==> src/rtl/vga_fb_reader.sv <==
// Read DMA: streams one 256x256 half of the 512-wide frame buffer through a 4-entry show-ahead FIFO.
// Define VGA_FB_RD_VFLIP_EN to read rows bottom-to-top (row 255 first).
module vga_fb_reader #(
    parameter int PIX_W = 8
) (
    input  logic             clk,
    input  logic             rst_n,
    input  logic             start,
    input  logic             img_idx,
    output logic [16:0]      raddr,
    output logic             re,
    input  logic [PIX_W-1:0] rdata,
    output logic [PIX_W-1:0] out_data,
    output logic             out_valid,
    input  logic             out_ready,
    output logic             busy,
    output logic             done
);

    typedef enum logic [1:0] {S_IDLE, S_RUN, S_DRAIN} state_e;

`ifdef VGA_FB_RD_VFLIP_EN
    localparam logic [7:0] ROW_FIRST = 8'hFF;
    localparam logic [7:0] ROW_STEP  = 8'hFF;  // two's-complement -1
`else
    localparam logic [7:0] ROW_FIRST = 8'h00;
    localparam logic [7:0] ROW_STEP  = 8'h01;
`endif
    localparam logic [16:0] LAST_ISSUE = 17'd65535;

    state_e           state_q, state_d;
    logic [7:0]       row_q, row_d;
    logic [7:0]       col_q, col_d;
    logic             img_q, img_d;
    logic [16:0]      issued_q, issued_d;
    logic             inflight_q, inflight_d;
    logic [1:0]       wr_ptr_q, wr_ptr_d;
    logic [1:0]       rd_ptr_q, rd_ptr_d;
    logic [2:0]       count_q, count_d;
    logic [2:0]       count_upd;
    logic             done_q, done_d;
    logic [PIX_W-1:0] fifo_q [4];
    logic             push;
    logic             pop;
    logic             push_en;

    // Credit covers both FIFO occupancy and the read still in the memory pipeline,
    // so every returned word has a guaranteed slot.
    assign re        = (state_q == S_RUN) && (({1'b0, count_q} + {3'b000, inflight_q}) < 4'd4);
    assign raddr     = {row_q, img_q, col_q};
    assign busy      = (state_q != S_IDLE);
    assign done      = done_q;
    assign out_valid = (count_q != 3'd0);
    assign out_data  = fifo_q[rd_ptr_q];

    assign push      = inflight_q;
    assign pop       = out_valid & out_ready;
    assign push_en   = push & ~start;
    assign count_upd = count_q + {2'b00, push} - {2'b00, pop};

    // NOTE: every next-state value gets a default before any branch, so no path leaves
    // a variable unassigned and no latch is inferred.
    always_comb begin
        state_d    = state_q;
        row_d      = row_q;
        col_d      = col_q;
        img_d      = img_q;
        issued_d   = issued_q;
        inflight_d = re;
        wr_ptr_d   = wr_ptr_q + {1'b0, push};
        rd_ptr_d   = rd_ptr_q + {1'b0, pop};
        count_d    = count_upd;
        done_d     = 1'b0;

        if (state_q == S_DRAIN && count_upd == 3'd0) begin
            done_d  = 1'b1;
            state_d = S_IDLE;
        end

        if (re) begin
            col_d    = col_q + 8'd1;
            issued_d = issued_q + 17'd1;
            if (col_q == 8'hFF) begin
                row_d = row_q + ROW_STEP;
            end
            if (issued_q == LAST_ISSUE) begin
                state_d = S_DRAIN;
            end
        end

        // Start (or restart) wins over everything except the done pulse of a frame
        // that finishes on this same edge.
        if (start) begin
            state_d    = S_RUN;
            row_d      = ROW_FIRST;
            col_d      = 8'd0;
            img_d      = img_idx;
            issued_d   = 17'd0;
            inflight_d = 1'b0;
            wr_ptr_d   = 2'd0;
            rd_ptr_d   = 2'd0;
            count_d    = 3'd0;
        end
    end

    // NOTE: state registers use non-blocking assignments so all flops update together
    // and the order of always_ff blocks cannot change the result.
    always_ff @(posedge clk or negedge rst_n) begin
        if (!rst_n) begin
            state_q    <= S_IDLE;
            row_q      <= 8'd0;
            col_q      <= 8'd0;
            img_q      <= 1'b0;
            issued_q   <= 17'd0;
            inflight_q <= 1'b0;
            wr_ptr_q   <= 2'd0;
            rd_ptr_q   <= 2'd0;
            count_q    <= 3'd0;
            done_q     <= 1'b0;
        end else begin
            state_q    <= state_d;
            row_q      <= row_d;
            col_q      <= col_d;
            img_q      <= img_d;
            issued_q   <= issued_d;
            inflight_q <= inflight_d;
            wr_ptr_q   <= wr_ptr_d;
            rd_ptr_q   <= rd_ptr_d;
            count_q    <= count_d;
            done_q     <= done_d;
        end
    end

    // NOTE: the FIFO storage is reset because out_data is read straight from it and
    // must show 0 after reset; at four entries this costs little.
    always_ff @(posedge clk or negedge rst_n) begin
        if (!rst_n) begin
            for (int i = 0; i < 4; i++) begin
                fifo_q[i] <= '0;
            end
        end else if (push_en) begin
            fifo_q[wr_ptr_q] <= rdata;
        end
    end

endmodule
==> config.mk <==
export PLATFORM = ihp-sg13g2
export DESIGN_NAME = vga_fb_reader
export DESIGN_NICKNAME = d
export VERILOG_FILES = /design/src/rtl/vga_fb_reader.sv
export SDC_FILE = /design/constraint.sdc
export NUM_CORES = 1
export LEC_CHECK = 0
export CAP_MARGIN = 20
export CORE_MARGIN = 20
export CORE_UTILIZATION = 51
export CTS_CLUSTER_DIAMETER = 80
export CTS_CLUSTER_SIZE = 4
export DETAILED_ROUTE_END_ITERATION = 16
export DONT_BUFFER_PORTS = 1
export PLACE_DENSITY = 0.78
export SKIP_LAST_GASP = 1
export SLEW_MARGIN = 20
export SYNTH_ARGS = -nofsm -noshare
export SYNTH_HDL_FRONTEND = slang
export SYNTH_SLANG_ARGS = --single-unit
==> constraint.sdc <==
create_clock -name clk -period 1 [get_ports clk]
set_input_delay 0.15 -clock clk [delete_from_list [all_inputs] [get_ports clk]]
set_output_delay 0.15 -clock clk [all_outputs]
set_load 0.01 [all_outputs]
==> results of run 1 <==
## power groups by stage
stage	Sequential [mW]	Clock, mW	Combinational, mW
6_report	4.94	2.21	0.897
5_1_grt	4.97	2.38	0.964
3_3_place_gp	4.96	0	0.669
2_1_floorplan	4.93	0	0.570
3_5_place_dp	4.98	0	0.683
4_1_cts	4.93	2.23	0.816
## layout by cell type, fill, tap and decap left out, types with 8 or more instances in the layout
cell and n:
buf_1 70, mux2_1 49, mux4_1 8, nor2b_1 17
nor4_2 9, buf_2 12, o21ai_1 17, buf_4 9
inv_1 20, nand3_1 11, nor2_1 31, nand2_1 10
dfrbpq_2 11, buf_8 27, a21oi_1 16, nand4_1 13
nor3_2 8, dlygate4sd3_1 21, dfrbpq_1 66
## per-layer routing
metal   global-route usage  vias up  share of wire
Metal2               0.198     1439           0.52
Metal3               0.122       84           0.43
Metal4            0.000934        3          0.047
Metal1                   -     1548              -
Metal5                   0        -         0.0022
## registers in the layout (all words and copies together) (netlist names)
signal and cells:
col_q 8, count_q 3, done 1, fifo_q 32, img_q 1, inflight_q 1
issued_q 17, rd_ptr_q 2, row_q 8, state_q 2, wr_ptr_q 2
## logic make-up after synthesis
group                  after synthesis  synth area share
AND/OR/NAND/NOR                    133             0.183
XOR/XNOR                             9            0.0185
buffers and inverters               38            0.0485
multiplexers                        57             0.169
AO/OA/AOI/OAI                       36            0.0472
flip-flops                          77             0.533
## path summary, 6_finish.rpt
check	cells past startpoint	slack [ns]	from	to
worst max-delay path	6	-0.26	count_q[0]$_DFF_PN0_	re
worst min-delay path	1	0.02	rst_n	issued_q[7]$_DFFE_PN0P_
worst max register to register	7	-0.18	count_q[1]$_DFF_PN0_	issued_q[15]$_DFFE_PN0P_
worst min register to register	1	0.32	fifo_q[21]$_DFFE_PN0P_	fifo_q[21]$_DFFE_PN0P_
max in group asynchronous	1	0.93	rst_n	count_q[1]$_DFF_PN0_
min in group clk	3	0.04	out_ready	done$_DFF_PN0_
## what timing repair did
item | 4_1_cts | 5_1_grt
setup buffers | 10 | 13
pin swaps | 11 | 20
gates cloned | 0 | 0
endpoints found under the hold margin | 131 | 41
resized for setup | 23 | 19
hold buffers | 21 | 2
endpoints found under the setup margin | 51 | 65
## cell type report
cell class / instances / area [µm²] / share of cell area
flip-flops and latches: 77 / 3790 / 0.428
multi-input cells: 235 / 3080 / 0.348
repair buffers: 114 / 1390 / 0.157
clock buffers: 28 / 472 / 0.0532
inverters: 18 / 103 / 0.0117
clock inverters: 3 / 16.3 / 0.00184
## stage by stage
step / TNS [ns] / hold slack (ns) / total power, mW / util / std cells
finish: -4.07 / 0.0244 / 8.05 / 0.667 / 475
global route: -6.23 / -0.0177 / 8.32 / 0.667 / 475
CTS: -3.00 / -0.0500 / 7.98 / 0.645 / 458
detailed placement: -0.925 / 0.260 / 5.66 / 0.564 / 396
global placement: -0.391 / 0.258 / 5.63 / 0.564 / 396
floorplan: -0.228 / 0.247 / 5.50 / - / 350
==> results.py, run 1 <==
metrics = {
    "run_status": {
        "status": "finished with violations",
        "violations": "max-fanout violations, negative setup slack",
    },
    "worst_setup_path": {
        "critical_path_class": "flip-flop to primary output",
        "required_ns": 0.85,
        "start_kind": "flip-flop",
        "cp_top_family": "buffers and inverters",
        "end_kind": "primary output",
        "slowest_stage": "dfrbpq_1",
        "crit_arrival_ns": 1.11,
        "path_buf_inv": 4,
        "crit_chain": "nand3_1, nand3_1, buf_4, inv_4, buf_8, buf_8",
        "slowest_delay_ns": 0.18,
        "worst-path-max-fanout": 2,
    },
    "final_layout": {
        "fillerInstances": 564,
        "final_nets": 476,
        "fin_area_mm2": 0.00886,
        "syn_to_final_growth_pct": 25.3,
        "drive_above_1_share": 0.187,
        "antenna_cells": 0,
    },
    "cts": {
        "tritoncts": "done",
        "clk_latency_ns": 0.34,
        "cts_buffers": 17,
        "ctsHtreeMaxLevel": 4,
        "clockBufferDepth": 2,
        "clk_pin_slew_ns": 0.04,
        "root_buffer": "buf_4",
        "cts_sinks": 77,
    },
    "routing": {
        "wirelength_metal2_mm": 7.41,
        "metal3_length_mm": 6.17,
        "wl_per_cell_um": 30.1,
        "drt-pass1-iter-count": 4,
        "totalWireLength_mm": 14.3,
        "detail_route.vias_per_cell": 6.47,
        "drcViolationCount": 0,
        "drt_iter0_drc": 253,
        "wl_metal4_um": 676,
        "vias": 3074,
        "ant_nets": 0,
    },
    "timing": {
        "postLayoutSetupSlackWorst_ns": -0.255,
        "timing.fmax_mhz": 797,
        "drv_slew": 0,
        "slew_headroom": 0.923,
        "tightest_slew_ns": 0.194,
        "setup-violations-final": 44,
        "final.period_utilization": 1.26,
        "min_period_ns": 1.26,
        "drv_fanout": 3,
        "rsz0062_at_grt": "true",
        "fin_skew_ns": 0.00399,
        "finalHoldViolations": 0,
    },
    "pwr": {
        "netSwitchingFraction": 0.175,
        "switching_power_mw": 1.41,
        "pwr-share-clk": 0.275,
        "p_seq_frac": 0.614,
        "p_leak_nw": 352,
        "p_int_mw": 6.64,
        "pwr-share-comb": 0.111,
        "power_density_mw_per_mm2": 909,
        "ir_drop_mv": 27.1,
    },
    "die": {
        "rows": 30,
        "core_mm2": 0.0133,
        "pin_count": 42,
        "start_util": 0.532,
        "dieArea_mm2": 0.0249,
        "die_h_um": 158,
        "die_x_um": 158,
        "tap_cells": 0,
    },
    "grt": {
        "grt_antenna_before_repair": 0,
        "grt_first_pass_wirelength_mm": 21.4,
        "grt.total_usage": 0.0780,
        "grt_pass1_vias": 3079,
        "overflow": 0,
        "grt_max_degree": 78,
    },
    "placed_design": {
        "routabilityCongestion": 0.482,
        "dp_hpwl_mm": 8.14,
        "placed_cell_area_mm2": 0.00749,
        "dp_worst_setup_slack_ns": -0.114,
        "portBuffers": 0,
    },
    "synth": {
        "syn_nets": 363,
        "synth_cells": 350,
        "synthFlopType": "dfrbpq_1",
        "synth-seq-area-share": 0.533,
        "avgSynthCellArea_um2": 20.2,
        "ys_top_cells_by_count": "dfrbpq_1, mux2_1, nor2_1",
        "netlist_top_cells_area": "dfrbpq_1, mux2_1, mux4_1",
        "syn-cell-area_mm2": 0.00707,
        "synth_most_common_cell": "dfrbpq_1",
        "yosysWarnings": 1,
        "netlist.area_leader.share": 0.533,
        "ys_types": 34,
        "synth_seq_cells": 77,
        "yosysTopAreaCell": "dfrbpq_1",
    },
    "flow_run": {
        "maxCapViolCount": 0,
    },
    "hold_path": {
        "min_path_type": "input port to async pin",
    },
}
No activity file was read; power rests on OpenSTA's default activity.
==> inputs of run 2 (changes only) <==
Settings changed: CELL_PAD_IN_SITES_DETAIL_PLACEMENT set to 0, CELL_PAD_IN_SITES_GLOBAL_PLACEMENT set to 2, CORE_UTILIZATION 51 to 44, GPL_TIMING_DRIVEN set to 0, PLACE_DENSITY 0.78 to 0.87.
Clock period 1 ns to 1.3 ns, I/O delays scaled along.
==> run 2 against run 1 <==
Against the previous run:
- the run ends with negative hold slack, max-fanout violations unresolved
- routed wire length decreased by 7.9%
- die area up 12%
- clock power down 29%
- global-route usage down 1.4 points
- critical path type unchanged
- largest cell class unchanged
- highest routed layer is now Metal4
==> results.py, run 2 (synthesized netlist as in run 1, its figures left out) <==
metrics = {
    "run_status": {
        "status": "finished with violations",
        "violations": "negative hold slack, max-fanout violations",
    },
    "cts": {
        "cts_sinks": 77,
        "tritoncts": "done",
        "ctsHtreeMaxLevel": 4,
        "cts_buffers": 17,
        "clk_latency_ns": 0.33,
        "root_buffer": "buf_4",
        "clk_pin_slew_ns": 0.04,
        "clockBufferDepth": 2,
    },
    "worst_setup_path": {
        "path_buf_inv": 4,
        "end_kind": "primary output",
        "worst-path-max-fanout": 8,
        "required_ns": 1.11,
        "crit_chain": "buf_16, nand3_1, nand3_1, buf_8, inv_8, buf_16",
        "start_kind": "flip-flop",
        "crit_arrival_ns": 1.07,
        "cp_top_family": "buffers and inverters",
        "critical_path_class": "flip-flop to primary output",
        "slowest_delay_ns": 0.21,
        "slowest_stage": "dfrbpq_2",
    },
    "timing": {
        "min_period_ns": 1.27,
        "finalHoldViolations": 18,
        "slew_headroom": 0.835,
        "fin_skew_ns": 0.00334,
        "timing.fmax_mhz": 789,
        "drv_slew": 0,
        "final.period_utilization": 0.975,
        "drv_fanout": 1,
        "tightest_slew_ns": 0.414,
        "hold_ws_ns": -0.0235,
        "rsz0062_at_grt": "true",
        "setup-violations-final": 0,
    },
    "die": {
        "pin_count": 42,
        "core_mm2": 0.0153,
        "tap_cells": 0,
        "start_util": 0.463,
        "rows": 32,
        "die_h_um": 167,
        "dieArea_mm2": 0.0278,
        "die_x_um": 167,
    },
    "final_layout": {
        "drive_above_1_share": 0.154,
        "syn_to_final_growth_pct": 15.4,
        "postLayoutCoreUtil": 0.534,
        "reg_top3": "fifo_q (32), issued_q (17)",
        "final_common_cell": "dfrbpq_1",
        "final_nets": 422,
        "antenna_cells": 0,
        "final_cell_mix": "dfrbpq_1, mux2_1, nor2_1",
        "fin_area_mm2": 0.00816,
        "largest_register_ff_count": 32,
        "largest_register": "fifo_q",
        "layout.cells.non_filler": 410,
    },
    "placed_design": {
        "dp_hpwl_mm": 8.50,
        "placed_cell_area_mm2": 0.00719,
        "portBuffers": 0,
        "routabilityCongestion": 0.520,
        "dp_cells": 367,
    },
    "pwr": {
        "ir_drop_mv": 14.3,
        "p_leak_nw": 499,
        "power_density_mw_per_mm2": 733,
    },
    "routing": {
        "drt-pass1-iter-count": 4,
        "detail_route.vias_per_cell": 6.81,
        "totalWireLength_mm": 13.2,
        "wl_per_cell_um": 32.1,
        "ant_nets": 0,
        "drcViolationCount": 0,
        "vias": 2793,
        "drt_iter0_drc": 116,
    },
    "flow_run": {
        "maxCapViolCount": 0,
    },
    "grt": {
        "grt_first_pass_wirelength_mm": 20.4,
        "grt_max_degree": 53,
        "grt.total_usage": 0.0643,
        "overflow": 0,
        "grt_antenna_before_repair": 0,
        "grt_pass1_vias": 2892,
    },
    "hold_path": {
        "min_path_type": "input port to async pin",
    },
}
run 2: cell count changes in the layout (fill, tap and decap cells not counted), moves of 3 or more:
| cell | change |
|---|---|
| buf_2 | -6 |
| nor3_2 | -3 |
| dfrbpq_1 | +5 |
| dfrbpq_2 | -5 |
| buf_8 | -4 |
| buf_1 | -47 |
| nor3_1 | +3 |
| dlygate4sd3_1 | -6 |
run 2: power by group:
group          internal, mW  switching, mW  total [mW]
clock                 0.933          0.622        1.56
sequential             3.67          0.142        3.82
combinational         0.370          0.238       0.608
run 2: cell type report:
type | instances | area [µm²]
flip-flops and latches | 77 | 3780
repair buffers | 43 | 621
fillers | 809 | 7110
clock buffers | 17 | 392
plain buffers | 17 | 203
multi-input cells | 235 | 3030
inverters | 18 | 111
clock inverters | 3 | 16.3
run 2: timing repair:
| item | in CTS | in global routing |
|---|---|---|
| cloned | 0 | 0 |
| hold buffers | 15 | 0 |
| pin swaps | 6 | 3 |
| setup endpoints to repair | 40 | 27 |
| hold endpoints to repair | 39 | 0 |
| setup buffers | 5 | 5 |
| resized for setup | 25 | 18 |
run 2: per-layer routing:
metal / part of all wire / routed length, µm / track usage / vias to the layer above
Metal1: - / - / - / 1427
Metal2: 0.55 / 7290 / 0.164 / 1345
Metal3: 0.44 / 5730 / 0.100 / 21
Metal4: 0.011 / 142 / 0 / 0
Metal5: 0 / 0 / 0 / -
run 2: worst paths after layout:
kind | from | end | slack [ns] | cells past startpoint
worst max-delay path | inflight_q$_DFF_PN0_ | re | 0.03 | 6
worst min-delay path | rst_n | issued_q[5]$_DFFE_PN0P_ | -0.02 | 0
worst max register to register | inflight_q$_DFF_PN0_ | issued_q[6]$_DFFE_PN0P_ | 0.04 | 7
worst min register to register | fifo_q[26]$_DFFE_PN0P_ | fifo_q[26]$_DFFE_PN0P_ | 0.32 | 1
max in group asynchronous | rst_n | count_q[0]$_DFF_PN0_ | 0.48 | 2
min in group clk | out_ready | rd_ptr_q[0]$_DFF_PN0_ | 0.03 | 3
run 2: worst register-to-register path: stages, from the launching register on:
cell	delay, ns
dfrbpq_2	0.21
buf_16	0.08
nand3_1	0.06
nand3_1	0.17
buf_8	0.13
buf_4	0.10
nor4_1	0.19
mux2_1	0.20
run 2: per-stage QoR:
stage / hold WS [ns] / TNS [ns] / setup slack, ns / power, mW
after floorplan: 0.288 / 0 / 0.217 / 4.23
after global placement: 0.305 / -1.17 / -0.150 / 4.33
after detailed placement: 0.304 / -5.10 / -0.326 / 4.37
after CTS: 0.0138 / -0.0155 / -0.0155 / 6.00
after global routing: 0.0167 / -0.221 / -0.0559 / 6.18
final: -0.0235 / 0 / 0.0327 / 5.98
==> inputs of run 3 (changes only) <==
Settings changed: ABC_AREA set to 1, CORE_UTILIZATION 44 to 40, PLACE_DENSITY 0.87 to unset, PLACE_DENSITY_LB_ADDON set to 0.2.
==> run 3 against run 2 <==
Against the previous run:
- worst setup slack worse by 0.072 ns
- die area up 1.7%
- design area down 4.9%
- the run ends with negative hold slack, max-fanout violations, negative setup slack unresolved
- non-clock buffer count up 12
- clock skew up 0.0022 ns
- first-iteration DRC count up 8.6%
- clock power about the same
- largest cell class unchanged
- synthesized cell count up 21%
- fmax down 5.4%
- flip-flop and latch count unchanged
- power up 17%
==> results.py, run 3 <==
metrics = {
    "final_layout": {
        "drive_above_1_share": 0.140,
        "antenna_cells": 0,
        "final_common_cell": "nand2_1",
        "fillerInstances": 968,
        "syn_to_final_growth_pct": 18.0,
        "largest_register": "fifo_q",
        "multi_input_area_mm2": 0.00247,
        "final_cell_mix": "nand2_1, dfrbpq_1, o21ai_1",
        "largest_register_ff_count": 32,
        "fin_area_mm2": 0.00776,
        "reg_top3": "fifo_q (32), issued_q (17)",
        "final_nets": 513,
        "postLayoutCoreUtil": 0.487,
        "ff_latch_area_mm2": 0.00378,
    },
    "timing": {
        "finalHoldViolations": 46,
        "tightest_slew_ns": 0.347,
        "drv_fanout": 2,
        "postLayoutSetupSlackWorst_ns": -0.0390,
        "drv_slew": 0,
        "min_period_ns": 1.34,
        "timing.fmax_mhz": 747,
        "final.period_utilization": 1.03,
        "rsz0062_at_grt": "true",
        "slew_headroom": 0.861,
        "finalSetupTns_ns": -0.104,
        "setup-violations-final": 4,
        "hold_ws_ns": -0.0266,
        "fin_skew_ns": 0.00554,
    },
    "placed_design": {
        "placed_cell_area_mm2": 0.00668,
        "dp_worst_setup_slack_ns": -0.405,
        "portBuffers": 0,
        "dp_hpwl_mm": 8.96,
        "routabilityCongestion": 0.486,
    },
    "pwr": {
        "p_leak_nw": 546,
        "ir_drop_mv": 16.8,
        "power_density_mw_per_mm2": 901,
    },
    "flow_run": {
        "maxCapViolCount": 0,
    },
    "worst_setup_path": {
        "end_kind": "flip-flop",
        "slowest_delay_ns": 0.19,
        "path_buf_inv": 0,
        "crit_chain": "nand2_2, nor3_2, nand4_1, nor3_2, nand4_1, nor3_2, nand3_1, and2_1",
        "required_ns": 1.53,
        "slowest_stage": "dfrbpq_2",
        "cp_common_cell": "nor3_2",
        "rr_worst_depth": 8,
        "crit_arrival_ns": 1.56,
        "critical_path_class": "flip-flop to flip-flop",
        "crit_cells": 8,
        "start_kind": "flip-flop",
        "worst-path-max-fanout": 4,
        "cp_top_family": "simple AND/OR/NAND/NOR gates",
    },
    "synth": {
        "syn-cell-area_mm2": 0.00658,
        "syn_nets": 438,
        "netlist_top_cells_area": "dfrbpq_1, nand2_1, o21ai_1",
        "avgSynthCellArea_um2": 15.5,
        "synth_most_common_cell": "nand2_1",
        "yosysTopAreaCell": "dfrbpq_1",
        "synth_cells": 425,
        "ys_top_cells_by_count": "nand2_1, dfrbpq_1, o21ai_1",
        "yosysWarnings": 1,
        "synth_seq_cells": 77,
        "synthFlopType": "dfrbpq_1",
        "synth-seq-area-share": 0.574,
        "netlist.area_leader.share": 0.574,
        "ys_types": 21,
    },
    "grt": {
        "grt_max_degree": 70,
        "grt_pass1_vias": 3101,
        "grt_first_pass_wirelength_mm": 20.5,
        "grt.total_usage": 0.0656,
        "grt_antenna_before_repair": 0,
        "overflow": 0,
    },
    "routing": {
        "ant_nets": 0,
        "totalWireLength_mm": 13.4,
        "wl_per_cell_um": 26.7,
        "drt-pass1-iter-count": 4,
        "drcViolationCount": 0,
        "drt_iter0_drc": 126,
        "wl_metal4_um": 122,
        "metal3_length_mm": 6.11,
        "vias": 3007,
        "wirelength_metal2_mm": 7.17,
        "detail_route.vias_per_cell": 6.00,
    },
    "die": {
        "start_util": 0.413,
        "die_h_um": 168,
        "die_x_um": 168,
        "pin_count": 42,
        "dieArea_mm2": 0.0283,
        "tap_cells": 0,
        "rows": 33,
        "core_mm2": 0.0159,
    },
    "run_status": {
        "violations": "negative hold slack, max-fanout violations, negative setup slack",
        "status": "finished with violations",
    },
    "cts": {
        "clk_pin_slew_ns": 0.03,
        "tritoncts": "done",
        "cts_buffers": 17,
        "ctsHtreeMaxLevel": 4,
        "clk_latency_ns": 0.34,
        "clockBufferDepth": 2,
        "root_buffer": "buf_4",
        "cts_sinks": 77,
    },
    "hold_path": {
        "min_path_type": "input port to async pin",
    },
}
-- run 3: cell types whose count changed after synthesis, sizes merged, moves of 11 or more --
cell	previous run	this run
nand3	11	31
inv	18	58
mux2	49	1
nor2	33	21
nor2b	19	5
a21oi	17	29
nand2	11	93
o21ai	17	61
nand4	13	2
-- run 3: through the flow --
step                      power, mW  instances  hold slack (ns)
after floorplan                4.90        425            0.267
after global placement         5.18        425            0.278
after CTS                      6.93        487          0.00871
after global routing           7.33        501          0.00755
after detailed placement       5.24        440            0.280
final                          6.99        501          -0.0266
-- run 3: repair_timing --
item | 4_1_cts | 5_1_grt
endpoints found under the hold margin | 7 | 11
setup buffers | 23 | 18
resized for setup | 38 | 29
pin swaps | 15 | 20
hold buffers | 5 | 3
setup endpoints to repair | 27 | 56
-- run 3: logic make-up (layout without fill, tap and decap cells) --
group,after synthesis,in the layout,share of synthesized area
simple gates,168,168,0.205
compound gates,99,99,0.139
flops,77,77,0.574
buf+inv,74,150,0.0660
xor+xnor,6,6,0.0132
mux,1,1,0.00276
-- run 3: final cells by class --
type                    count  area share
multi-input cells         274       0.318
clock inverters             3     0.00210
clock buffers              17      0.0505
repair buffers             57      0.0772
plain buffers              15      0.0203
inverters                  58      0.0440
flip-flops and latches     77       0.488
-- run 3: final timing paths --
check                      slack [ns]               startpoint                      to
hold / removal                  -0.03                    rst_n    col_q[7]$_DFFE_PN0P_
hold reg to reg                  0.29   fifo_q[14]$_DFFE_PN0P_  fifo_q[14]$_DFFE_PN0P_
max in group asynchronous        0.63                    rst_n    count_q[2]$_DFF_PN0_
setup / recovery                -0.04  issued_q[0]$_DFFE_PN0P_    state_q[0]$_DFF_PN0_
min in group clk                 0.03                 rdata[6]  fifo_q[14]$_DFFE_PN0P_
setup reg to reg                -0.04  issued_q[0]$_DFFE_PN0P_    state_q[0]$_DFF_PN0_
-- run 3: routing by layer --
metal	part of all wire	GRT usage	up-vias
Metal1	-	-	1604
Metal4	0.0091	0	0
Metal2	0.53	0.164	1381
Metal3	0.46	0.105	22
Metal5	0	0	-
-- run 3: worst reg2reg max path, stage delays in order, from the launching register on --
cell,delay (ns)
dfrbpq_2,0.19
nand2_2,0.06
nor3_2,0.09
nand4_1,0.18
nor3_2,0.16
nand4_1,0.18
nor3_2,0.15
nand3_1,0.13
and2_1,0.10
-- run 3: where the power goes --
group | internal, mW | total (mW) | switching [mW]
registers | 3.96 | 4.17 | 0.208
clock network | 0.935 | 1.57 | 0.632
logic | 0.513 | 1.25 | 0.741
